## config.mk

```make
export PLATFORM = ihp-sg13g2
export DESIGN_NAME = m_cp0_timer_flat
export DESIGN_NICKNAME = d
export VERILOG_FILES = /design/src/rtl/cp0_pkg.sv /design/src/rtl/m_cp0_timer_if.sv /design/src/rtl/cp0_timer.sv /design/src/rtl/m_cp0_timer.sv /design/src/flat_wrapper.sv
export SDC_FILE = /design/constraint.sdc
export NUM_CORES = 1
export LEC_CHECK = 0
export BUFFER_PORTS_ARGS = -buffer_cell sg13g2_buf_2
export CAP_MARGIN = 15
export CORE_ASPECT_RATIO = 1.25
export CORE_MARGIN = 25
export CORE_UTILIZATION = 50
export DETAILED_ROUTE_END_ITERATION = 6
export PLACE_DENSITY = 0.73
export SETUP_SLACK_MARGIN = 0.4
export SLEW_MARGIN = 20
export SYNTH_ARGS = -nofsm -noshare
export SYNTH_HDL_FRONTEND = slang
export SYNTH_SLANG_ARGS = --single-unit
export TNS_END_PERCENT = 50
```

## constraint.sdc

```tcl
create_clock -name clk -period 2.03 [get_ports clk]
set_input_delay 0.406 -clock clk [delete_from_list [all_inputs] [get_ports clk]]
set_output_delay 0.406 -clock clk [all_outputs]
set_load 0.05 [all_outputs]
```

## src/rtl/cp0_pkg.sv

```systemverilog
// cp0_pkg: shared constants for the M-stage coprocessor-0.
//   - CP0 register indices (BadVAddr, Count, Compare, SR, Cause, EPC, PRId)
//   - SR / Cause field bit positions
//   - ExcCode values used by the pipeline
package cp0_pkg;

    localparam logic [4:0] REG_BADVADDR = 5'd8;
    localparam logic [4:0] REG_COUNT    = 5'd9;
    localparam logic [4:0] REG_COMPARE  = 5'd11;
    localparam logic [4:0] REG_SR       = 5'd12;
    localparam logic [4:0] REG_CAUSE    = 5'd13;
    localparam logic [4:0] REG_EPC      = 5'd14;
    localparam logic [4:0] REG_PRID     = 5'd15;

    // SR fields
    localparam int SR_IE     = 0;
    localparam int SR_EXL    = 1;
    localparam int SR_IM_LO  = 10;
    localparam int SR_IM_HI  = 15;

    // Cause fields
    localparam int CAUSE_EXC_LO = 2;
    localparam int CAUSE_EXC_HI = 6;
    localparam int CAUSE_IP_LO  = 10;
    localparam int CAUSE_IP_HI  = 15;
    localparam int CAUSE_TI     = 30;
    localparam int CAUSE_BD     = 31;

    // ExcCode values
    localparam logic [4:0] EXC_INT  = 5'd0;
    localparam logic [4:0] EXC_ADEL = 5'd4;
    localparam logic [4:0] EXC_ADES = 5'd5;
    localparam logic [4:0] EXC_RI   = 5'd10;
    localparam logic [4:0] EXC_OV   = 5'd12;

endpackage

```

## src/rtl/m_cp0_timer_if.sv

```systemverilog
// m_cp0_timer_if: pipeline <-> CP0 signal bundle.
//   master : the M-stage pipeline (drives mtc0/exception info, hwint)
//   slave  : the CP0 block (returns rdata, epc_out, req, timer_irq)
// req is a single-cycle strobe: when it is high at a clock edge the CP0 has
// committed the exception/interrupt; there is no back-pressure from the pipe.
interface m_cp0_timer_if #(
    parameter int N_HWINT = 6
);
    logic                 we;
    logic [4:0]           addr;
    logic [31:0]          wdata;
    logic [31:0]          rdata;
    logic [31:0]          vpc;
    logic                 bd_in;
    logic [4:0]           exc_code_in;
    logic [31:0]          badvaddr_in;
    logic [N_HWINT-1:0]   hwint;
    logic                 exl_clr;
    logic [31:0]          epc_out;
    logic                 req;
    logic                 timer_irq;

    modport master (
        output we, addr, wdata, vpc, bd_in, exc_code_in, badvaddr_in, hwint, exl_clr,
        input  rdata, epc_out, req, timer_irq
    );

    modport slave (
        input  we, addr, wdata, vpc, bd_in, exc_code_in, badvaddr_in, hwint, exl_clr,
        output rdata, epc_out, req, timer_irq
    );
endinterface

```

## src/rtl/cp0_timer.sv

```systemverilog
// cp0_timer: Count/Compare timer.
//   clk, reset     : clock, asynchronous active-low reset
//   count_ld       : load Count from wdata and clear the prescaler
//   compare_ld     : load Compare from wdata and clear TI
//   wdata          : load data
//   count, compare : current register values
//   ti             : sticky timer-interrupt flag
// Count advances every second cycle via a 1-bit prescaler.
module cp0_timer (
    input  logic        clk,
    input  logic        reset,
    input  logic        count_ld,
    input  logic        compare_ld,
    input  logic [31:0] wdata,
    output logic [31:0] count,
    output logic [31:0] compare,
    output logic        ti
);
    logic        presc_q;
    logic [31:0] count_q;
    logic [31:0] compare_q;
    logic        ti_q;
    logic        inc;
    logic [31:0] count_inc;

    // A Count load in an increment cycle suppresses the increment.
    assign inc       = presc_q & ~count_ld;
    assign count_inc = count_q + 32'd1;

    always_ff @(posedge clk or negedge reset) begin
        if (!reset) begin
            presc_q   <= 1'b0;
            count_q   <= '0;
            compare_q <= '0;
            ti_q      <= 1'b0;
        end else begin
            presc_q <= count_ld ? 1'b0 : ~presc_q;
            if (count_ld)
                count_q <= wdata;
            else if (inc)
                count_q <= count_inc;
            // Compare load beats a coincident match.
            if (compare_ld) begin
                compare_q <= wdata;
                ti_q      <= 1'b0;
            end else if (inc && (count_inc == compare_q)) begin
                ti_q <= 1'b1;
            end
        end
    end

    assign count   = count_q;
    assign compare = compare_q;
    assign ti      = ti_q;
endmodule

```

## src/rtl/m_cp0_timer.sv

```systemverilog
// m_cp0_timer: M-stage coprocessor-0 with SR, Cause, EPC, BadVAddr,
// Count/Compare timer, PRId and N_HWINT external interrupt lines.
//   clk    : system clock
//   reset  : asynchronous active-low reset
//   bus    : m_cp0_timer_if.slave -- mtc0 write/read port, M-stage PC,
//            delay-slot flag, exception code, faulting address, hwint,
//            eret clear; returns rdata, epc_out, req and timer_irq.
// Each cycle the block arbitrates interrupt > exception > mtc0 write.
module m_cp0_timer
    import cp0_pkg::*;
#(
    parameter int          N_HWINT  = 6,
    parameter bit          TIMER_EN = 1'b1,
    parameter logic [31:0] SR_RESET = 32'h1000_0000,
    parameter logic [31:0] PRID     = 32'h0000_0007
) (
    input  logic           clk,
    input  logic           reset,
    m_cp0_timer_if.slave   bus
);
    logic [31:0] sr_q, sr_next;
    logic [31:0] epc_q;
    logic [31:0] badvaddr_q;
    logic [4:0]  exc_code_q;
    logic        bd_q;
    logic [5:0]  ip_q, ip_next;
    logic [31:0] count, compare;
    logic        ti;
    logic        int_req, exc_req, take, wr_ok;
    logic        count_ld, compare_ld;
    logic [31:0] cause_word;
    logic [31:0] rdata_i;

    // IP is evaluated ahead of the latch so hwint reaches req with no delay.
    always_comb begin
        ip_next = '0;
        for (int k = 0; k < N_HWINT; k++)
            ip_next[k] = bus.hwint[k];
        ip_next[5] = ip_next[5] | ti;
    end

    assign int_req = (|(ip_next & sr_q[SR_IM_HI:SR_IM_LO])) & sr_q[SR_IE] & ~sr_q[SR_EXL];
    assign exc_req = (bus.exc_code_in != EXC_INT) & ~sr_q[SR_EXL];
    assign take    = int_req | exc_req;
    assign wr_ok   = bus.we & ~take;

    assign count_ld   = wr_ok && (bus.addr == REG_COUNT);
    assign compare_ld = wr_ok && (bus.addr == REG_COMPARE);

    // A taken request forces EXL=1, overriding any eret in the same cycle.
    always_comb begin
        sr_next = sr_q;
        if (take) begin
            sr_next[SR_EXL] = 1'b1;
        end else begin
            if (wr_ok && (bus.addr == REG_SR))
                sr_next = bus.wdata;
            if (bus.exl_clr)
                sr_next[SR_EXL] = 1'b0;
        end
    end

    always_ff @(posedge clk or negedge reset) begin
        if (!reset) begin
            sr_q       <= SR_RESET;
            epc_q      <= '0;
            badvaddr_q <= '0;
            exc_code_q <= '0;
            bd_q       <= 1'b0;
            ip_q       <= '0;
        end else begin
            sr_q <= sr_next;
            ip_q <= ip_next;
            if (take) begin
                epc_q <= bus.bd_in ? (bus.vpc - 32'd4) : bus.vpc;
                bd_q  <= bus.bd_in;
                if (int_req) begin
                    exc_code_q <= EXC_INT;
                end else begin
                    exc_code_q <= bus.exc_code_in;
                    if ((bus.exc_code_in == EXC_ADEL) || (bus.exc_code_in == EXC_ADES))
                        badvaddr_q <= bus.badvaddr_in;
                end
            end else if (wr_ok && (bus.addr == REG_EPC)) begin
                epc_q <= {bus.wdata[31:2], 2'b00};
            end
        end
    end

    generate
        if (TIMER_EN) begin : g_timer
            cp0_timer u_timer (
                .clk        (clk),
                .reset      (reset),
                .count_ld   (count_ld),
                .compare_ld (compare_ld),
                .wdata      (bus.wdata),
                .count      (count),
                .compare    (compare),
                .ti         (ti)
            );
        end else begin : g_no_timer
            assign count   = '0;
            assign compare = '0;
            assign ti      = 1'b0;
        end
    endgenerate

    always_comb begin
        cause_word                            = '0;
        cause_word[CAUSE_BD]                  = bd_q;
        cause_word[CAUSE_TI]                  = ti;
        cause_word[CAUSE_IP_HI:CAUSE_IP_LO]   = ip_q;
        cause_word[CAUSE_EXC_HI:CAUSE_EXC_LO] = exc_code_q;
    end

    // Reads see pre-edge state; there is no write bypass.
    always_comb begin
        rdata_i = '0;
        case (bus.addr)
            REG_BADVADDR: rdata_i = badvaddr_q;
            REG_COUNT:    rdata_i = count;
            REG_COMPARE:  rdata_i = compare;
            REG_SR:       rdata_i = sr_q;
            REG_CAUSE:    rdata_i = cause_word;
            REG_EPC:      rdata_i = epc_q;
            REG_PRID:     rdata_i = PRID;
            default:      rdata_i = '0;
        endcase
    end

    assign bus.rdata     = rdata_i;
    assign bus.epc_out   = epc_q;
    assign bus.req       = take & reset;
    assign bus.timer_irq = ti;
endmodule

```

## src/flat_wrapper.sv

```systemverilog
// flat-port wrapper written by rule: the top's interface ports become plain ports
module m_cp0_timer_flat import cp0_pkg::*;
#(
    parameter int          N_HWINT  = 6,
    parameter bit          TIMER_EN = 1'b1,
    parameter logic [31:0] SR_RESET = 32'h1000_0000,
    parameter logic [31:0] PRID     = 32'h0000_0007
)
  (clk, reset, bus_we, bus_addr, bus_wdata, bus_vpc, bus_bd_in, bus_exc_code_in, bus_badvaddr_in, bus_hwint, bus_exl_clr, bus_rdata, bus_epc_out, bus_req, bus_timer_irq);
  m_cp0_timer_if #(.N_HWINT(N_HWINT)) bus_i ();
  input  logic clk;
  input  logic reset;
  input wire logic [$bits(bus_i.we)-1:0] bus_we;
  input wire logic [$bits(bus_i.addr)-1:0] bus_addr;
  input wire logic [$bits(bus_i.wdata)-1:0] bus_wdata;
  input wire logic [$bits(bus_i.vpc)-1:0] bus_vpc;
  input wire logic [$bits(bus_i.bd_in)-1:0] bus_bd_in;
  input wire logic [$bits(bus_i.exc_code_in)-1:0] bus_exc_code_in;
  input wire logic [$bits(bus_i.badvaddr_in)-1:0] bus_badvaddr_in;
  input wire logic [$bits(bus_i.hwint)-1:0] bus_hwint;
  input wire logic [$bits(bus_i.exl_clr)-1:0] bus_exl_clr;
  output wire logic [$bits(bus_i.rdata)-1:0] bus_rdata;
  output wire logic [$bits(bus_i.epc_out)-1:0] bus_epc_out;
  output wire logic [$bits(bus_i.req)-1:0] bus_req;
  output wire logic [$bits(bus_i.timer_irq)-1:0] bus_timer_irq;
  assign bus_i.we = bus_we;
  assign bus_i.addr = bus_addr;
  assign bus_i.wdata = bus_wdata;
  assign bus_i.vpc = bus_vpc;
  assign bus_i.bd_in = bus_bd_in;
  assign bus_i.exc_code_in = bus_exc_code_in;
  assign bus_i.badvaddr_in = bus_badvaddr_in;
  assign bus_i.hwint = bus_hwint;
  assign bus_i.exl_clr = bus_exl_clr;
  assign bus_rdata = bus_i.rdata;
  assign bus_epc_out = bus_i.epc_out;
  assign bus_req = bus_i.req;
  assign bus_timer_irq = bus_i.timer_irq;
  m_cp0_timer #(.N_HWINT(N_HWINT), .TIMER_EN(TIMER_EN), .SR_RESET(SR_RESET), .PRID(PRID)) u_core (.clk(clk), .reset(reset), .bus(bus_i));
endmodule
```

## ihp-sg13g2_excerpts/config.mk

```make
# Some lines of ihp-sg13g2/config.mk
# A value set with ?= is a default, which the design's own settings replace.
export DONT_USE_CELLS += \
sg13g2_lgcp_1 \
sg13g2_sighold \
sg13g2_slgcp_1 \
sg13g2_dfrbp_2
export CORE_MARGIN ?= 17.5
export PLACE_DENSITY ?= 0.65
export MIN_ROUTING_LAYER    ?= Metal2
export MAX_ROUTING_LAYER    ?= Metal5
```

## ihp-sg13g2_excerpts/tech.lef

```lef
# Some lines of ihp-sg13g2/lef/sg13g2_tech.lef
LAYER Metal2
  TYPE ROUTING ;
  DIRECTION VERTICAL ;
  PITCH 0.48 ;
  WIDTH 0.20 ;
END Metal2
LAYER Metal3
  TYPE ROUTING ;
  DIRECTION HORIZONTAL ;
  PITCH 0.42 ;
  WIDTH 0.20 ;
END Metal3
LAYER Metal4
  TYPE ROUTING ;
  DIRECTION VERTICAL ;
  PITCH 0.48 ;
  WIDTH 0.20 ;
END Metal4
LAYER Metal5
  TYPE ROUTING ;
  DIRECTION HORIZONTAL ;
  PITCH 0.42 ;
  WIDTH 0.20 ;
END Metal5
# Some lines of ihp-sg13g2/lef/sg13g2_stdcell.lef
SITE CoreSite
  CLASS CORE ;
  SIZE 0.48 BY 3.78 ;
END CoreSite
```

## ihp-sg13g2_excerpts/setRC.tcl

```tcl
# Some lines of ihp-sg13g2/setRC.tcl
# kohm/um and pF/um, for estimates until the routed wires are extracted.
set_layer_rc -layer Metal2 -resistance 2.53519E-03 -capacitance 1.69121E-04
set_layer_rc -layer Metal3 -resistance 1.54329E-03 -capacitance 1.82832E-04
set_layer_rc -layer Metal4 -resistance 6.31424E-04 -capacitance 1.66454E-04
set_layer_rc -layer Metal5 -resistance 6.84051E-04 -capacitance 8.57431E-05
set_wire_rc -signal -resistance 2.07259E-03 -capacitance 1.73072E-04
set_wire_rc -clock -resistance 2.48603E-03 -capacitance 1.44812E-04
```

## ihp-sg13g2_excerpts/cells.lib

```liberty
/* An excerpt, not the whole library; the values are those that the flow read. It holds, for a
   selection of cell families, the type with the most instances after synthesis of the first run. It
   also covers part of the worst setup path after layout of the first run. Delay tables are given
   for some arcs of that path. Where several tables fit an arc's edges, the slowest sets its delay;
   tables that set no delay on this path are left out. Other cells, attributes and tables are
   omitted. */
/* ihp-sg13g2/lib/sg13g2_stdcell_typ_1p20V_25C.lib */
library (sg13g2_stdcell_typ_1p20V_25C) {
  delay_model : table_lookup;
  capacitive_load_unit (1,pf);
  leakage_power_unit : "1pW";
  time_unit : "1ns";
  voltage_unit : "1V";
  nom_temperature : 25;
  nom_voltage : 1.2;
  operating_conditions (sg13g2_stdcell_typ_1p20V_25C) {
    process : 1;
    temperature : 25;
    voltage : 1.2;
  }
  lu_table_template (TIMING_DELAY_7x7ds1) {
    variable_1 : input_net_transition;
    variable_2 : total_output_net_capacitance;
  }
  cell (sg13g2_a22oi_1) {
    area : 10.8486;
    pin (Y) {
      direction : "output";
      function : "!((A1*A2)+(B1*B2))";
      timing () {
        related_pin : "A2";
        timing_sense : negative_unate;
        timing_type : combinational;
        when : "(A1 * B1)";
        cell_fall (TIMING_DELAY_7x7ds1) {
          index_1 ("0.0186, 0.0966, 0.174, 0.3294, 0.6408, 1.263, 2.5074");
          index_2 ("0.001, 0.0234, 0.039, 0.0648, 0.108, 0.18, 0.3");
          values ( \
            "0.0483823, 0.143352, 0.207556, 0.313234, 0.489833, 0.783476, 1.27286", \
            "0.0785711, 0.180684, 0.24529, 0.35105, 0.527692, 0.821877, 1.31111", \
            "0.0991092, 0.213344, 0.280313, 0.387183, 0.563914, 0.857796, 1.34772", \
            "0.128457, 0.267354, 0.341973, 0.455268, 0.635353, 0.929886, 1.41931", \
            "0.169431, 0.35269, 0.443231, 0.572798, 0.768603, 1.07312, 1.56514", \
            "0.22376, 0.479604, 0.596449, 0.759849, 0.99071, 1.33081, 1.84813", \
            "0.296955, 0.653392, 0.818748, 1.03711, 1.3335, 1.7479, 2.33821" \
          );
        }
      }
    }
    pin (A1) {
      direction : "input";
      capacitance : 0.00310361;
      rise_capacitance : 0.00308057;
      fall_capacitance : 0.00312665;
    }
    pin (A2) {
      direction : "input";
      capacitance : 0.00309569;
      rise_capacitance : 0.00314706;
      fall_capacitance : 0.00304433;
    }
    pin (B1) {
      direction : "input";
      capacitance : 0.00303787;
      rise_capacitance : 0.00317505;
      fall_capacitance : 0.0029007;
    }
    pin (B2) {
      direction : "input";
      capacitance : 0.00301539;
      rise_capacitance : 0.00307879;
      fall_capacitance : 0.002952;
    }
  }
  cell (sg13g2_dfrbpq_1) {
    area : 48.9888;
    cell_leakage_power : 510.516;
    pin (Q) {
      direction : "output";
      function : "IQ";
    }
    pin (CLK) {
      direction : "input";
      capacitance : 0.00276968;
      rise_capacitance : 0.00296935;
      fall_capacitance : 0.00253673;
    }
    pin (D) {
      direction : "input";
      capacitance : 0.00141962;
      rise_capacitance : 0.00140953;
      fall_capacitance : 0.00142972;
    }
    pin (RESET_B) {
      direction : "input";
      capacitance : 0.00508666;
      rise_capacitance : 0.00509659;
      fall_capacitance : 0.00507838;
    }
    ff (IQ,IQN) {
      clear : "RESET_B'";
      clocked_on : "CLK";
      next_state : "D";
    }
  }
  cell (sg13g2_mux2_1) {
    area : 18.144;
    cell_leakage_power : 246.339;
    pin (X) {
      direction : "output";
      function : "(!S*A0)+(S*A1)";
    }
    pin (A0) {
      direction : "input";
      capacitance : 0.00278055;
      rise_capacitance : 0.00282301;
      fall_capacitance : 0.00273808;
    }
    pin (A1) {
      direction : "input";
      capacitance : 0.00288461;
      rise_capacitance : 0.0029269;
      fall_capacitance : 0.00284232;
    }
    pin (S) {
      direction : "input";
      capacitance : 0.00505031;
      rise_capacitance : 0.00509659;
      fall_capacitance : 0.00500403;
    }
  }
  cell (sg13g2_nand2_1) {
    area : 7.2576;
    cell_leakage_power : 81.2456;
    pin (Y) {
      direction : "output";
      function : "!(A*B)";
    }
    pin (A) {
      direction : "input";
      capacitance : 0.00288593;
      rise_capacitance : 0.00292764;
      fall_capacitance : 0.00284422;
    }
    pin (B) {
      direction : "input";
      capacitance : 0.00297812;
      rise_capacitance : 0.00309603;
      fall_capacitance : 0.0028602;
    }
  }
  cell (sg13g2_nand3b_1) {
    area : 12.7008;
    pin (Y) {
      direction : "output";
      function : "!(!A_N*B*C)";
      timing () {
        related_pin : "A_N";
        timing_sense : positive_unate;
        timing_type : combinational;
        cell_fall (TIMING_DELAY_7x7ds1) {
          index_1 ("0.0186, 0.0966, 0.174, 0.3294, 0.6408, 1.263, 2.5074");
          index_2 ("0.001, 0.0234, 0.039, 0.0648, 0.108, 0.18, 0.3");
          values ( \
            "0.0761481, 0.214057, 0.307378, 0.461502, 0.71923, 1.14883, 1.86472", \
            "0.107709, 0.245637, 0.339225, 0.493611, 0.751407, 1.18122, 1.89755", \
            "0.127132, 0.265134, 0.35891, 0.513288, 0.772956, 1.2013, 1.91731", \
            "0.155041, 0.292877, 0.386609, 0.541097, 0.799201, 1.22905, 1.94541", \
            "0.192686, 0.330485, 0.424028, 0.578499, 0.836764, 1.26663, 1.98261", \
            "0.239366, 0.381156, 0.473999, 0.627672, 0.88559, 1.31557, 2.03175", \
            "0.293573, 0.447047, 0.540555, 0.693723, 0.950757, 1.38022, 2.09688" \
          );
        }
      }
    }
    pin (A_N) {
      direction : "input";
      capacitance : 0.00222256;
      rise_capacitance : 0.00225252;
      fall_capacitance : 0.00219259;
    }
    pin (B) {
      direction : "input";
      capacitance : 0.00297309;
      rise_capacitance : 0.00307879;
      fall_capacitance : 0.00286738;
    }
    pin (C) {
      direction : "input";
      capacitance : 0.00298984;
      rise_capacitance : 0.00311115;
      fall_capacitance : 0.00286853;
    }
  }
  cell (sg13g2_o21ai_1) {
    area : 9.072;
    cell_leakage_power : 126.64;
    pin (Y) {
      direction : "output";
      function : "!((A1+A2)*B1)";
    }
    pin (A1) {
      direction : "input";
      capacitance : 0.00337155;
      rise_capacitance : 0.00346418;
      fall_capacitance : 0.00327892;
    }
    pin (A2) {
      direction : "input";
      capacitance : 0.0033406;
      rise_capacitance : 0.00352754;
      fall_capacitance : 0.00315366;
    }
    pin (B1) {
      direction : "input";
      capacitance : 0.00320963;
      rise_capacitance : 0.00329962;
      fall_capacitance : 0.00311964;
    }
  }
}
```

### Word-level counts from Yosys, hierarchy flattened

Index checks and enable logic that the tools add are counted.

| word-level totals | value |
|---|---|
| register bits after elaboration | 174 |
| output and inout bits | 66 |

| cells by class | value |
|---|---|
| add/sub/neg operators | 2 |
| equality and inequality tests | 10 |
| muxes and demuxes | 13 |
| bitwise logic cells | 14 |
| reductions and logical operators | 14 |

Operator list:

| cell | count |
|---|---|
| 32-bit case mux with 7 select lines | 1 |
| 32-bit 2-to-1 mux | 5 |
| 5-bit by 4-bit equality test with 1-bit output, second input constant | 7 |
| 32-bit by 1-bit adder with 32-bit output, second input constant | 1 |
| 32-bit equality test | 1 |
| 32-bit by 3-bit subtractor with 32-bit output, second input constant | 1 |
| 5-bit by 3-bit equality test with 1-bit output, second input constant | 2 |
| 1-bit AND | 6 |
| 6-bit AND | 1 |
| 2-bit nonzero test | 3 |
| 6-bit OR reduction | 1 |
| 1-bit logical AND | 5 |
| 1-bit 2-to-1 mux | 5 |
| 5-bit 2-to-1 mux | 1 |
| 1-bit inverter | 5 |
| 5-bit nonzero test | 1 |
| 3-bit AND reduction | 1 |
| 3-bit nonzero test | 1 |
| 2-bit 2-to-1 mux | 1 |
| 1-bit OR | 2 |
| 2-bit AND reduction | 1 |
| 1-bit logical OR | 1 |

### Logic depth before layout (Yosys ltp)

Gate-level depths: netlist of the first run.

| logic depth | value |
|---|---|
| depth after elaboration | 14 |
| mapped depth | 10 |

### Cells and area by module

From an unflattened synthesis of the first run, not the netlist that was laid out.

| unflattened totals | value |
|---|---|
| cells, all modules | 1,035 |
| area, all modules | 18,497.1 sq um |

Modules (own cells, without submodules):

| module | times used | cells each | area an instance (sq um) | sequential area each (sq um) |
|---|---|---|---|---|
| m_cp0_timer | 1 | 598 | 10,878.6 | 5,290.8 |
| cp0_timer | 1 | 437 | 7,618.5 | 3,233.3 |

### Worst setup path before layout of the first run

No wires, ideal clock.

| path | value |
|---|---|
| path type | input -> register |
| start point | input bus_vpc[2] |
| end point | register u_core.epc_q[20] (netlist: u_core.bus.epc_out[20]) |
| setup time | 125 ps |
| arrival time | 1,659 ps |
| required time | 1,905 ps |
| path slack | 246 ps |
| cell stages on the path | 8 |
| path buffers | 1 |
| cells stage by stage | nand2b_2 or4_2 nor4_2 nand4_1 buf_4 or3_2 a21oi_2 a21oi_1 |

| on the way | value |
|---|---|
| longest elaborated chain between the ends | 3 |

Ends and longest elaborated chain:

| element | line | source |
|---|---|---|
| from (decl) | flat_wrapper.sv:16 | `input wire logic [$bits(bus_i.vpc)-1:0] bus_vpc;` |
| 32-bit by 3-bit subtractor with 32-bit output | m_cp0_timer.sv:75 | `epc_q <= bus.bd_in ? (bus.vpc - 32'd4) : bus.vpc;` |
| 32-bit 2-to-1 mux | m_cp0_timer.sv:75 |  |
| 32-bit 2-to-1 mux | m_cp0_timer.sv:74 | `if (take) begin` |
| to (signal assigned) | m_cp0_timer.sv:75 |  |
| to (signal assigned) | m_cp0_timer.sv:85 | `epc_q <= {bus.wdata[31:2], 2'b00};` |
| to (decl) | m_cp0_timer.sv:22 | `logic [31:0] epc_q;` |

Every way passes these cells.
A chain may end at the register's enable or synchronous reset.

### Worst setup path in the final report of the first run

| path | value |
|---|---|
| start point | input bus_addr[4] |
| end point | output bus_rdata[7] |

| on the way | value |
|---|---|
| longest elaborated chain between the ends | 2 |
| elaborated cells on any way between the ends | 8 |
| classes of those cells | eq/ne: 7; mux: 1 |

Ends and longest elaborated chain:

| element | line | source |
|---|---|---|
| from (decl) | flat_wrapper.sv:14 | `input wire logic [$bits(bus_i.addr)-1:0] bus_addr;` |
| 5-bit by 4-bit equality test with 1-bit output | m_cp0_timer.sv:120 | `case (bus.addr)` |
| 32-bit case mux with 7 select lines (*) | m_cp0_timer.sv:120 |  |
| to (decl) | flat_wrapper.sv:22 | `output wire logic [$bits(bus_i.rdata)-1:0] bus_rdata;` |

Mark *: on every way between the ends. The rest lies on a longest branch, timed or not.

### The excerpt's cells in the synthesized netlist of the first run

Instances and area:

| cell | count | area (sq um) |
|---|---|---|
| dfrbpq_1 | 174 | 8,524.1 |
| mux2_1 | 156 | 2,830.5 |
| nand2_1 | 120 | 870.9 |
| o21ai_1 | 86 | 780.2 |
| a22oi_1 | 70 | 759.4 |
| nand3b_1 | 6 | 76.2 |
| other types (31) | 446 | 4,623.1 |
| total | 1,058 | 18,464.3 |

### Slew, load and delay along the final worst setup path of the first run

Extracted parasitics: loads include the wires, and delays are computed at the effective capacitance, not at the whole load.

| start of the path | value |
|---|---|
| path type | input -> output |
| arrival at the input port | 0.4060 ns |

Arc by arc:

| cell | timing arc | transitions | wire delay to the input (ns) | input transition (ns) | fanout | output load (pF) | cell delay (ns) |
|---|---|---|---|---|---|---|---|
| buf_16 | A->X | fall->fall | 0.0005 | 0.0010 | 2 | 0.0097 | 0.0563 |
| nand3b_1 | A_N->Y | fall->fall | 0.0001 | 0.0173 | 1 | 0.0061 | 0.1069 |
| buf_4 | A->X | fall->fall | 0.0001 | 0.0752 | 4 | 0.0312 | 0.1103 |
| nor3_2 | A->Y | fall->rise | 0.0009 | 0.0387 | 1 | 0.0114 | 0.1226 |
| buf_8 | A->X | rise->rise | 0.0002 | 0.1054 | 6 | 0.0604 | 0.1196 |
| buf_8 | A->X | rise->rise | 0.0001 | 0.0446 | 1 | 0.0184 | 0.0753 |
| buf_16 | A->X | rise->rise | 0.0002 | 0.0236 | 8 | 0.0422 | 0.0663 |
| a22oi_1 | A2->Y | rise->fall | 0.0013 | 0.0242 | 1 | 0.0125 | 0.0994 |
| nand2_1 | B->Y | fall->rise | 0.0002 | 0.0981 | 1 | 0.0078 | 0.0774 |
| buf_4 | A->X | rise->rise | 0.0001 | 0.0572 | 1 | 0.0597 | 0.1387 |

| end of the path | value |
|---|---|
| arrival time | 1.3842 ns |
| required time | 1.6240 ns |
| path slack | 0.2398 ns |

==> parameters.txt, run 1 <==
Parameter                              Value

Status
  Outcome    complete, but fails checks
  Failing checks    fanout limit

Drt
  Routed wire length    49.7 mm
  First-pass DRT Iterations    4
  Via count    9,650
  Residual DRC    0
  Count of antenna-violating nets left after detailed routing    0
  Detailed-route vias per instance    6.80
  Violation count after the first detailed-routing iteration    914
  Average detailed-routed wire length per instance    35.0 um

Clock network
  CTS tree    built
  Count of hold-fix buffers inserted at cts    0
  Root cell of the clock tree    buf_8
  H-tree levels    5
  # clock sinks    174
  Clock Pin Slew Worst Setup and Hold Paths    0.03 ns
  Worst-case clock buffer depth    3
  Clock buffer count from CTS    49
  Insertion delay of the later-clocked pin in the worst-skew pair    0.38 ns

Floorplan
  Starting density of the core    0.509
  Die width    222 um
  Die Span Y    265 um
  Tap Cells    0
  FP Rows    56
  Total die area    0.0588 mm^2
  Number of I/O pins    183
  Core Area    0.0363 mm^2

Timing
  Slew at the pin closest to its max-slew limit    0.281 ns
  Number of max-fanout violations in the final report    1
  Clock period minus worst slack    1.79 ns
  Hold violation count in the final report    0
  Max-slew violation count    0
  Unrepaired setup endpoints after global routing    yes
  Maximum frequency from static timing analysis    559 MHz
  Worst Clk Skew    0.0101 ns
  Total Negative Setup Slacks    0 ns
  Final setup viols    0
  Share of the clock period used by the worst path    0.882
  Worst slew margin relative to its limit    0.888
  Worst hold slack across all endpoints    0.130 ns

Layout
  N_diodes    0
  Signed area change from the synthesized netlist to the final layout    31.2%
  Proportion of layout cells with a drive suffix above 1    0.266
  Final net count    1,524
  Most common cell after layout, fill and taps aside    buf_2
  Leading cell types in the layout, fill and taps excluded    168 x buf_2, 165 x dfrbpq_1, 156 x mux2_1

Setup path
  Slowest stage delay, CP    0.14 ns
  Arr. time, crit path    1.38 ns
  Number of cell instances on the worst register-to-register path    10
  Endpoint class of the critical path    output pin
  Critical Path Fanout Max    8
  Startpoint type of the worst setup path    primary input
  Cells traversed along the worst timing path    buf_16, nand3b_1, buf_4, nor3_2, buf_8, buf_8, buf_16, a22oi_1, nand2_1, buf_4
  Slowest stage cell on the critical path    buf_4
  Required time of the critical path    1.62 ns
  Worst setup path category    primary input to output pin

Pwr
  Switch Pwr    4.03 mW
  Total Power    14.4 mW
  Switching power share of the total    0.280
  Pwr Density    595 mW/mm^2
  VDD IR max    0.00827 V
  Combinational power share    0.261
  Part of the power in the clock network    0.245
  Share of total power in sequential cells    0.494
  Internal power consumption    10.4 mW
  Leak pwr    990 nW

Place
  Count of input and output buffers    182
  HPWL after detailed placement    37.4 mm
  Final weighted congestion of routability-driven global placement    0.566

Hold path
  Class of the most critical hold timing path    primary input to flop
  Worst Hold Depth    1

GRT
  Gr ovfl total    0
  Maximum number of pins on one net before global-route repair    17
  Wire length of the first global-routing pass    70.0 mm
  Number of global-route vias before repair    9,359
  Number of antenna violations at the first check in global routing    0
  Total global-route track usage    0.107

Synth
  Number of storage elements in the synthesis netlist    174
  Number of different library cells in the post-synthesis netlist    37
  Dominant register cell in the synthesized netlist    dfrbpq_1
  YS warnings    1
  Post-Synthesis Mean Instance Area    17.5 um^2
  Seq/Total Area, Yosys    0.462
  Synthesized instance count    1,058
  Cell area after synthesis    0.0185 mm^2
  Post-synthesis net count    1,175

Flow run
  Number of violations of the max-capacitance limit    0
cell usage after synthesis (11+ instances only):
cell type / count / area share
and2_1: 11 / 0.0054
a21oi_1: 25 / 0.012
mux2_1: 156 / 0.15
buf_2: 31 / 0.015
inv_1: 27 / 0.0080
nand2_1: 120 / 0.047
a22oi_1: 70 / 0.041
nand3_1: 34 / 0.017
xor2_1: 35 / 0.028
nand2b_1: 18 / 0.0088
buf_1: 51 / 0.020
nor2_1: 37 / 0.015
nand4_1: 24 / 0.014
nor4_1: 12 / 0.0071
dfrbpq_1: 174 / 0.46
xnor2_1: 45 / 0.035
o21ai_1: 86 / 0.042
nor3_1: 22 / 0.011
nor2b_1: 14 / 0.0069
final cells by class:
type	instances	area, um^2
Clock inverter	14	76.2
Timing Repair Buffer	388	4790
Sequential cell	174	8540
Fill cell	1614	12000
Inverter	27	151
Multi-Input combinational cell	767	9170
Clock buffer	49	1500
logic make-up after synthesis:
group                  share of synthesized area
flip-flops                                 0.462
XOR/XNOR                                  0.0629
AND/OR/NAND/NOR                            0.171
AO/OA/AOI/OAI                              0.102
multiplexers                               0.153
buffers and inverters                     0.0500
final timing paths:
check | start | end | slack (ns)
worst min-delay path | bus_hwint[2] | u_core.ip_q[2] | 0.13
worst max register to register | u_core.g_timer.u_timer.ti | u_core.sr_q[8] | 0.25
worst min register to register | u_core.sr_q[28] | u_core.sr_q[28] | 0.30
max in group asynchronous | reset | u_core.g_timer.u_timer.count[17] | 1.03
min in group asynchronous | reset | u_core.sr_q[21] | 0.42
worst max-delay path | bus_addr[4] | bus_rdata[7] | 0.24
layer usage:
metal / share of wire / wire [um] / vias to the layer above / global-route usage
Metal4: 0.066 / 3290 / 8 / 0.00939
Metal2: 0.51 / 25500 / 4561 / 0.266
Metal1: - / - / 4614 / -
Metal3: 0.42 / 20800 / 467 / 0.163
Metal5: 0.00070 / 35 / - / 0.000481
through the flow:
step	util	setup WS (ns)	std cells	area, um^2
6_report	0.668	0.240	1419	24200
3_3_place_gp	0.573	0.0970	1306	20800
5_1_grt	0.668	0.152	1419	24200
3_5_place_dp	0.573	0.0859	1306	20800
4_1_cts	0.643	0.228	1391	23300
2_1_floorplan	-	0.246	1058	18600
flip-flops by register name (all words and copies together), names as in the netlist:
register and count:
u_core.g_timer.u_timer.presc_q 1, u_core.g_timer.u_timer.count 32, u_core.g_timer.u_timer.compare 32, u_core.bd_q 1, u_core.sr_q 32, u_core.exc_code_q 5
u_core.badvaddr_q 32, u_core.ip_q 6, u_core.bus.epc_out 32, u_core.g_timer.u_timer.ti 1
timing repair:
item | in CTS | in global routing
pin swaps | 42 | 58
resized for setup | 104 | 96
endpoints found under the setup margin | 40 | 139
setup buffers | 22 | 28
power groups by stage:
| stage | clock, mW | sequential, mW | combinational (mW) |
|---|---|---|---|
| 6_report | 3.53 | 7.12 | 3.76 |
| 5_1_grt | 3.69 | 7.23 | 4.03 |
| 4_1_cts | 3.52 | 7.08 | 3.62 |
| 3_5_place_dp | 0 | 7.11 | 3.49 |
| 3_3_place_gp | 0 | 7.09 | 3.42 |
| 2_1_floorplan | 0 | 7.24 | 2.19 |
critical path, delay by kind of cell:
| kind | cells | cell delay, ns |
|---|---|---|
| buf+inv | 6 | 0.58 |
| compound gates | 1 | 0.10 |
| simple gates | 3 | 0.31 |
No activity file was read; power rests on OpenSTA's default activity.
==> run 2, diff against run 1 <==
- CORE_UTILIZATION: 50 -> 58
- PLACE_DENSITY: 0.73 -> 0.83
==> run 2 against run 1 <==
  * The run still ends with fanout limit unresolved
  * Flip-flop and latch count stayed put
  * Setup slack worse by 0.071 ns
  * Power is 2.8% higher
  * Non-clock buffer count is 14 lower
  * Core utilization is 8.7 points higher
  * Worst hold slack better by 0.0069 ns
  * Combinational power is 6.4% higher
  * Via count is 13% higher
  * Sequential power is 1% higher
  * Clock skew is 0.0037 ns higher
  * Critical endpoint is now u_core.g_timer.u_timer.compare[0]
  * Highest routed layer unchanged
==> parameters.txt, run 2 (synthesized netlist as in run 1, its figures left out) <==
Parameter                              Value

Status
  Outcome    complete, but fails checks
  Failing checks    fanout limit

Clock network
  Insertion delay of the later-clocked pin in the worst-skew pair    0.38 ns
  Root cell of the clock tree    buf_8
  Worst-case clock buffer depth    3
  Count of hold-fix buffers inserted at cts    0
  Clock buffer count from CTS    49
  Clock Pin Slew Worst Setup and Hold Paths    0.03 ns
  # clock sinks    174
  CTS tree    built
  H-tree levels    5

Layout
  Leading cell types in the layout, fill and taps excluded    185 x buf_2, 162 x dfrbpq_1, 156 x mux2_1
  Most common cell after layout, fill and taps aside    buf_2
  Signed area change from the synthesized netlist to the final layout    27.7%
  Combined area of the multi-input logic cells    0.00916 mm^2
  Fill cell total of the finished layout    1,094
  Proportion of layout cells with a drive suffix above 1    0.259
  Post-route core utilization    0.755
  Final net count    1,510
  FF/Latch Area    0.00855 mm^2
  N_diodes    0

Timing
  Clock period minus worst slack    1.86 ns
  Max-slew violation count    0
  Slew at the pin closest to its max-slew limit    0.290 ns
  Share of the clock period used by the worst path    0.917
  Hold violation count in the final report    0
  Number of max-fanout violations in the final report    1
  Worst slew margin relative to its limit    0.884
  Worst Clk Skew    0.0138 ns
  Maximum frequency from static timing analysis    537 MHz
  Final setup viols    0
  Unrepaired setup endpoints after global routing    yes
  Total Negative Setup Slacks    0 ns

Place
  Final weighted congestion of routability-driven global placement    0.565
  Count of input and output buffers    182
  HPWL after detailed placement    37.0 mm

Setup path
  Endpoint class of the critical path    flop
  Required time of the critical path    2.28 ns
  Startpoint type of the worst setup path    flop
  Worst setup path category    flop to flop
  Number of cell instances on the worst register-to-register path    10
  Critical Path Fanout Max    6
  Arr. time, crit path    2.11 ns

Floorplan
  Total die area    0.0523 mm^2
  Core Area    0.0312 mm^2
  Starting density of the core    0.591
  Tap Cells    0
  FP Rows    52
  Number of I/O pins    183
  Die Span Y    250 um
  Die width    210 um

GRT
  Number of global-route vias before repair    9,688
  Total global-route track usage    0.130
  Maximum number of pins on one net before global-route repair    17
  Gr ovfl total    0
  Number of antenna violations at the first check in global routing    0
  Wire length of the first global-routing pass    77.1 mm

Pwr
  Internal power consumption    10.4 mW
  Combinational power share    0.270
  VDD IR max    0.00860 V
  Part of the power in the clock network    0.243
  Switch Pwr    4.43 mW
  Switching power share of the total    0.299
  Leak pwr    724 nW
  Pwr Density    628 mW/mm^2
  Share of total power in sequential cells    0.486

Drt
  Metal4 Wirelength    8.89 mm
  Metal3 wirelength from detailed routing    22.9 mm
  Average detailed-routed wire length per instance    41.9 um
  Detailed-route vias per instance    7.77
  Via count    10,900
  Routed wire length    58.9 mm
  Count of antenna-violating nets left after detailed routing    0
  First-pass DRT Iterations    5
  Violation count after the first detailed-routing iteration    1,503
  Residual DRC    0
  Post-route Metal2 wirelength    26.8 mm

Hold path
  Class of the most critical hold timing path    primary input to flop
  Worst Hold Depth    1

Flow run
  Number of violations of the max-capacitance limit    0
==> run 2: cell types whose count changed in the layout (fill, tap and decap cells not counted), sizes merged <==
cell  before  now
buf      437  423
==> run 2: worst paths after layout <==
path | from | end | slack, ns
max | u_core.g_timer.u_timer.ti | u_core.g_timer.u_timer.compare[0] | 0.17
max reg2reg | u_core.g_timer.u_timer.ti | u_core.g_timer.u_timer.compare[0] | 0.17
min in group asynchronous | reset | u_core.bus.epc_out[27] | 0.46
min reg2reg | u_core.g_timer.u_timer.presc_q | u_core.g_timer.u_timer.presc_q | 0.32
min | bus_hwint[4] | u_core.ip_q[4] | 0.14
max in group asynchronous | reset | u_core.ip_q[1] | 0.95
==> run 2: final cells by class <==
class	count	share of cell area
clock buffers	49	0.0638
clock inverters	14	0.00323
inverters	27	0.00669
multi-input cells	767	0.388
flip-flops and latches	174	0.362
repair buffers	374	0.176
==> run 2: routing by layer <==
| layer | global-route usage | up-vias | share of wire |
|---|---|---|---|
| Metal1 | - | 4580 | - |
| Metal2 | 0.345 | 5184 | 0.46 |
| Metal3 | 0.182 | 1112 | 0.39 |
| Metal4 | 0.0134 | 40 | 0.15 |
| Metal5 | 0 | - | 0.0045 |
==> run 2: per-stage QoR <==
step	power (mW)	std cells	instance area, um^2	setup WS [ns]	hold WS, ns
2_1_floorplan	9.43	1058	18600	0.246	0.263
3_3_place_gp	10.5	1298	20600	0.137	0.274
3_5_place_dp	10.6	1298	20600	0.100	0.284
4_1_cts	14.3	1374	22900	0.292	0.118
5_1_grt	15.2	1405	23600	0.116	0.105
6_report	14.8	1405	23600	0.169	0.137
==> run 2: repair_timing <==
action / 4_1_cts / 5_1_grt
pin swaps: 32 / 44
setup buffers: 13 / 31
setup endpoints to repair: 48 / 159
resized for setup: 100 / 69
==> run 2: worst max-delay path, cell delays in order, from the launching register on <==
cell and delay (ns):
dfrbpq_2 0.19, o21ai_1 0.13, nand4_1 0.20, nand3b_1 0.13, buf_1 0.15, nand4_1 0.13
buf_2 0.13, nor2_1 0.14, buf_1 0.16, buf_2 0.18, mux2_1 0.21
==> run 2: power by group through the flow <==
stage / Sequential, mW / Clock (mW) / Combinational (mW)
2_1_floorplan: 7.24 / 0 / 2.19
3_3_place_gp: 7.07 / 0 / 3.40
3_5_place_dp: 7.11 / 0 / 3.49
4_1_cts: 7.10 / 3.51 / 3.67
5_1_grt: 7.27 / 3.72 / 4.23
6_report: 7.21 / 3.61 / 4.00
==> run 3, diff against run 2 <==
- ABC_AREA: default -> 1
- CORE_UTILIZATION: 58 -> 57
==> run 3 against run 2 <==
  * The flow finishes with violations (fanout limit, setup timing)
  * Sequential power increased by 3.2%
  * Critical path depth is 15 higher
  * Clock power up 1%
  * Die area decreased by 3.3%
==> parameters.txt, run 3 <==
Parameter                              Value

Status
  Outcome    complete, but fails checks
  Failing checks    fanout limit, setup timing

Layout
  Fill cell total of the finished layout    748
  Number of cells in the finished layout apart from fillers    1,838
  Most common cell after layout, fill and taps aside    buf_1
  Combined area of the multi-input logic cells    0.00808 mm^2
  N_diodes    0
  Final net count    1,943
  Proportion of layout cells with a drive suffix above 1    0.304
  Leading cell types in the layout, fill and taps excluded    323 x buf_1, 242 x buf_2, 168 x dfrbpq_1
  Post-route core utilization    0.874
  Signed area change from the synthesized netlist to the final layout    50.8%
  FF/Latch Area    0.00853 mm^2
  Area of all placed cells without fillers    0.0262 mm^2

Drt
  Average detailed-routed wire length per instance    40.1 um
  Top layer in use    Metal5
  Routed wire length    73.8 mm
  Via count    13,800
  Detailed-route vias per instance    7.52
  Metal3 wirelength from detailed routing    26.1 mm
  Residual DRC    0
  Metal4 Wirelength    16.7 mm
  Violation count after the first detailed-routing iteration    1,938
  Count of antenna-violating nets left after detailed routing    0
  First-pass DRT Iterations    5
  Post-route Metal2 wirelength    30.5 mm

Timing
  Clock period minus worst slack    3.02 ns
  Worst slew margin relative to its limit    0.875
  Max-slew violation count    0
  Unrepaired setup endpoints after global routing    yes
  Hold violation count in the final report    0
  Final setup viols    31
  Min setup slack post-route    -0.993 ns
  Worst hold slack across all endpoints    0.126 ns
  Share of the clock period used by the worst path    1.49
  Worst Clk Skew    0.0124 ns
  Number of max-fanout violations in the final report    1
  Slew at the pin closest to its max-slew limit    0.312 ns
  Maximum frequency from static timing analysis    331 MHz

Synth
  Leading area contributor after synthesis    dfrbpq_1
  Synthesized instance count    1,169
  Area share of the leading cell type in the synthesized netlist    0.491
  Seq/Total Area, Yosys    0.491
  Most numerous cell in the Yosys netlist    nand2_1
  YS warnings    1
  Top post-synthesis cells by area    dfrbpq_1 49%, nand2_1 8.6%, a22oi_1 6.3%, o21ai_1 4.7%, nor2_1 4.3%
  Post-synth top cells    205 x nand2_1, 174 x dfrbpq_1, 122 x inv_1
  Number of storage elements in the synthesis netlist    174
  Cell area after synthesis    0.0174 mm^2
  Post-synthesis net count    1,286
  Dominant register cell in the synthesized netlist    dfrbpq_1
  Post-Synthesis Mean Instance Area    14.9 um^2
  Number of different library cells in the post-synthesis netlist    30

Clock network
  H-tree levels    5
  Clock buffer count from CTS    49
  Root cell of the clock tree    buf_8
  # clock sinks    174
  Insertion delay of the later-clocked pin in the worst-skew pair    0.39 ns
  Worst-case clock buffer depth    3
  CTS tree    built
  Clock Pin Slew Worst Setup and Hold Paths    0.04 ns

Setup path
  Startpoint type of the worst setup path    flop
  Critical Path Fanout Max    5
  Arr. time, crit path    3.28 ns
  Worst setup path category    flop to flop
  Endpoint class of the critical path    flop
  Required time of the critical path    2.29 ns

Pwr
  Pwr Density    605 mW/mm^2
  Leak pwr    558 nW
  Total Power    15.8 mW
  VDD IR max    0.0173 V

Floorplan
  FP Rows    51
  Total die area    0.0505 mm^2
  Die Span Y    245 um
  Starting density of the core    0.579
  Number of I/O pins    183
  Die width    206 um
  Core Area    0.0300 mm^2
  Tap Cells    0

GRT
  Maximum number of pins on one net before global-route repair    17
  Wire length of the first global-routing pass    93.9 mm
  Total global-route track usage    0.165
  Number of antenna violations at the first check in global routing    0
  Number of global-route vias before repair    11,900
  Gr ovfl total    0

Place
  Final weighted congestion of routability-driven global placement    0.536
  Count of input and output buffers    182
  Cell Count Post-Placement    1,564
  Total placed instance area    0.0212 mm^2
  HPWL after detailed placement    38.3 mm

Hold path
  Class of the most critical hold timing path    primary input to flop

Flow run
  Number of violations of the max-capacitance limit    0
==> run 3: cell count changes in the layout (fill, tap and decap cells not counted), moves of 26 or more <==
cell and delta:
a22oi_1 +31, buf_1 +203, buf_2 +57, inv_1 +76
mux2_1 -123, nand2_1 +48, nand2_2 +42, nand3_1 +32
nor2_1 +43, nor2_2 +26
==> run 3: cell type report <==
| cell class | instances | share of cell area |
|---|---|---|
| Clock buffer | 49 | 0.0574 |
| Clock inverter | 14 | 0.00291 |
| Timing Repair Buffer | 677 | 0.277 |
| Inverter | 122 | 0.0282 |
| Sequential cell | 174 | 0.326 |
| Multi-Input combinational cell | 802 | 0.308 |
==> run 3: path summary, 6_finish.rpt <==
| kind | start | to | slack (ns) | depth (start not counted) |
|---|---|---|---|---|
| max | u_core.g_timer.u_timer.count[1] | u_core.g_timer.u_timer.ti | -0.99 | 25 |
| min reg2reg | u_core.sr_q[24] | u_core.sr_q[24] | 0.31 | 2 |
| min | bus_hwint[2] | u_core.ip_q[2] | 0.13 | 1 |
| max in group asynchronous | reset | u_core.g_timer.u_timer.compare[20] | 0.84 | 5 |
| min in group asynchronous | reset | u_core.g_timer.u_timer.count[7] | 0.50 | 2 |
| max reg2reg | u_core.g_timer.u_timer.count[1] | u_core.g_timer.u_timer.ti | -0.99 | 25 |
==> run 3: metal layers <==
| layer | vias up | GRT usage |
|---|---|---|
| Metal1 | 5436 | - |
| Metal3 | 1889 | 0.209 |
| Metal5 | - | 0 |
| Metal4 | 121 | 0.0533 |
| Metal2 | 6376 | 0.426 |
==> run 3: repair_timing <==
| action | 4_1_cts | 5_1_grt |
|---|---|---|
| hold buffers | 0 | 0 |
| setup buffers | 171 | 40 |
| pin swaps | 59 | 75 |
| gates resized for setup | 183 | 145 |
| endpoints found under the setup margin | 151 | 168 |
==> run 3: critical path, stage by stage, from the launching register on <==
cell and delay, ns:
dfrbpq_2 0.22, nand2_2 0.08, nor3_2 0.11, nand4_1 0.13, buf_2 0.12, nor3_2 0.12, nand4_1 0.13, buf_2 0.12
nor3_2 0.12, buf_2 0.15, nand3_1 0.10, nand2b_1 0.09, nand3_1 0.15, nand2_1 0.14, nand2_1 0.08, nor2b_1 0.10
nand2_1 0.10, nor2_2 0.07, nand3_1 0.13, nor2_1 0.15, nand2_1 0.12, nor2_2 0.10, nand2_2 0.08, nor2_2 0.07
nand2_2 0.06, a21oi_2 0.08
==> run 3: logic make-up after synthesis <==
kind of cell    after synthesis  synth area share
xor+xnor                     35            0.0292
buf+inv                     193            0.0703
simple gates                478             0.228
mux                          33            0.0345
flops                       174             0.491
compound gates              256             0.147
==> run 3: stage by stage <==
step                      worst slack [ns]  TNS, ns
after floorplan                     -0.340    -1.60
after global placement              -0.560    -4.37
after detailed placement            -0.675    -5.15
after CTS                           -0.475    -3.88
after global routing                 -1.03   -16.05
final                               -0.993   -14.23
==> run 3: power breakdown <==
group | internal [mW] | total [mW] | switching [mW]
combinational | 1.74 | 4.76 | 3.02
sequential | 6.55 | 7.44 | 0.888
clock | 2.36 | 3.65 | 1.28
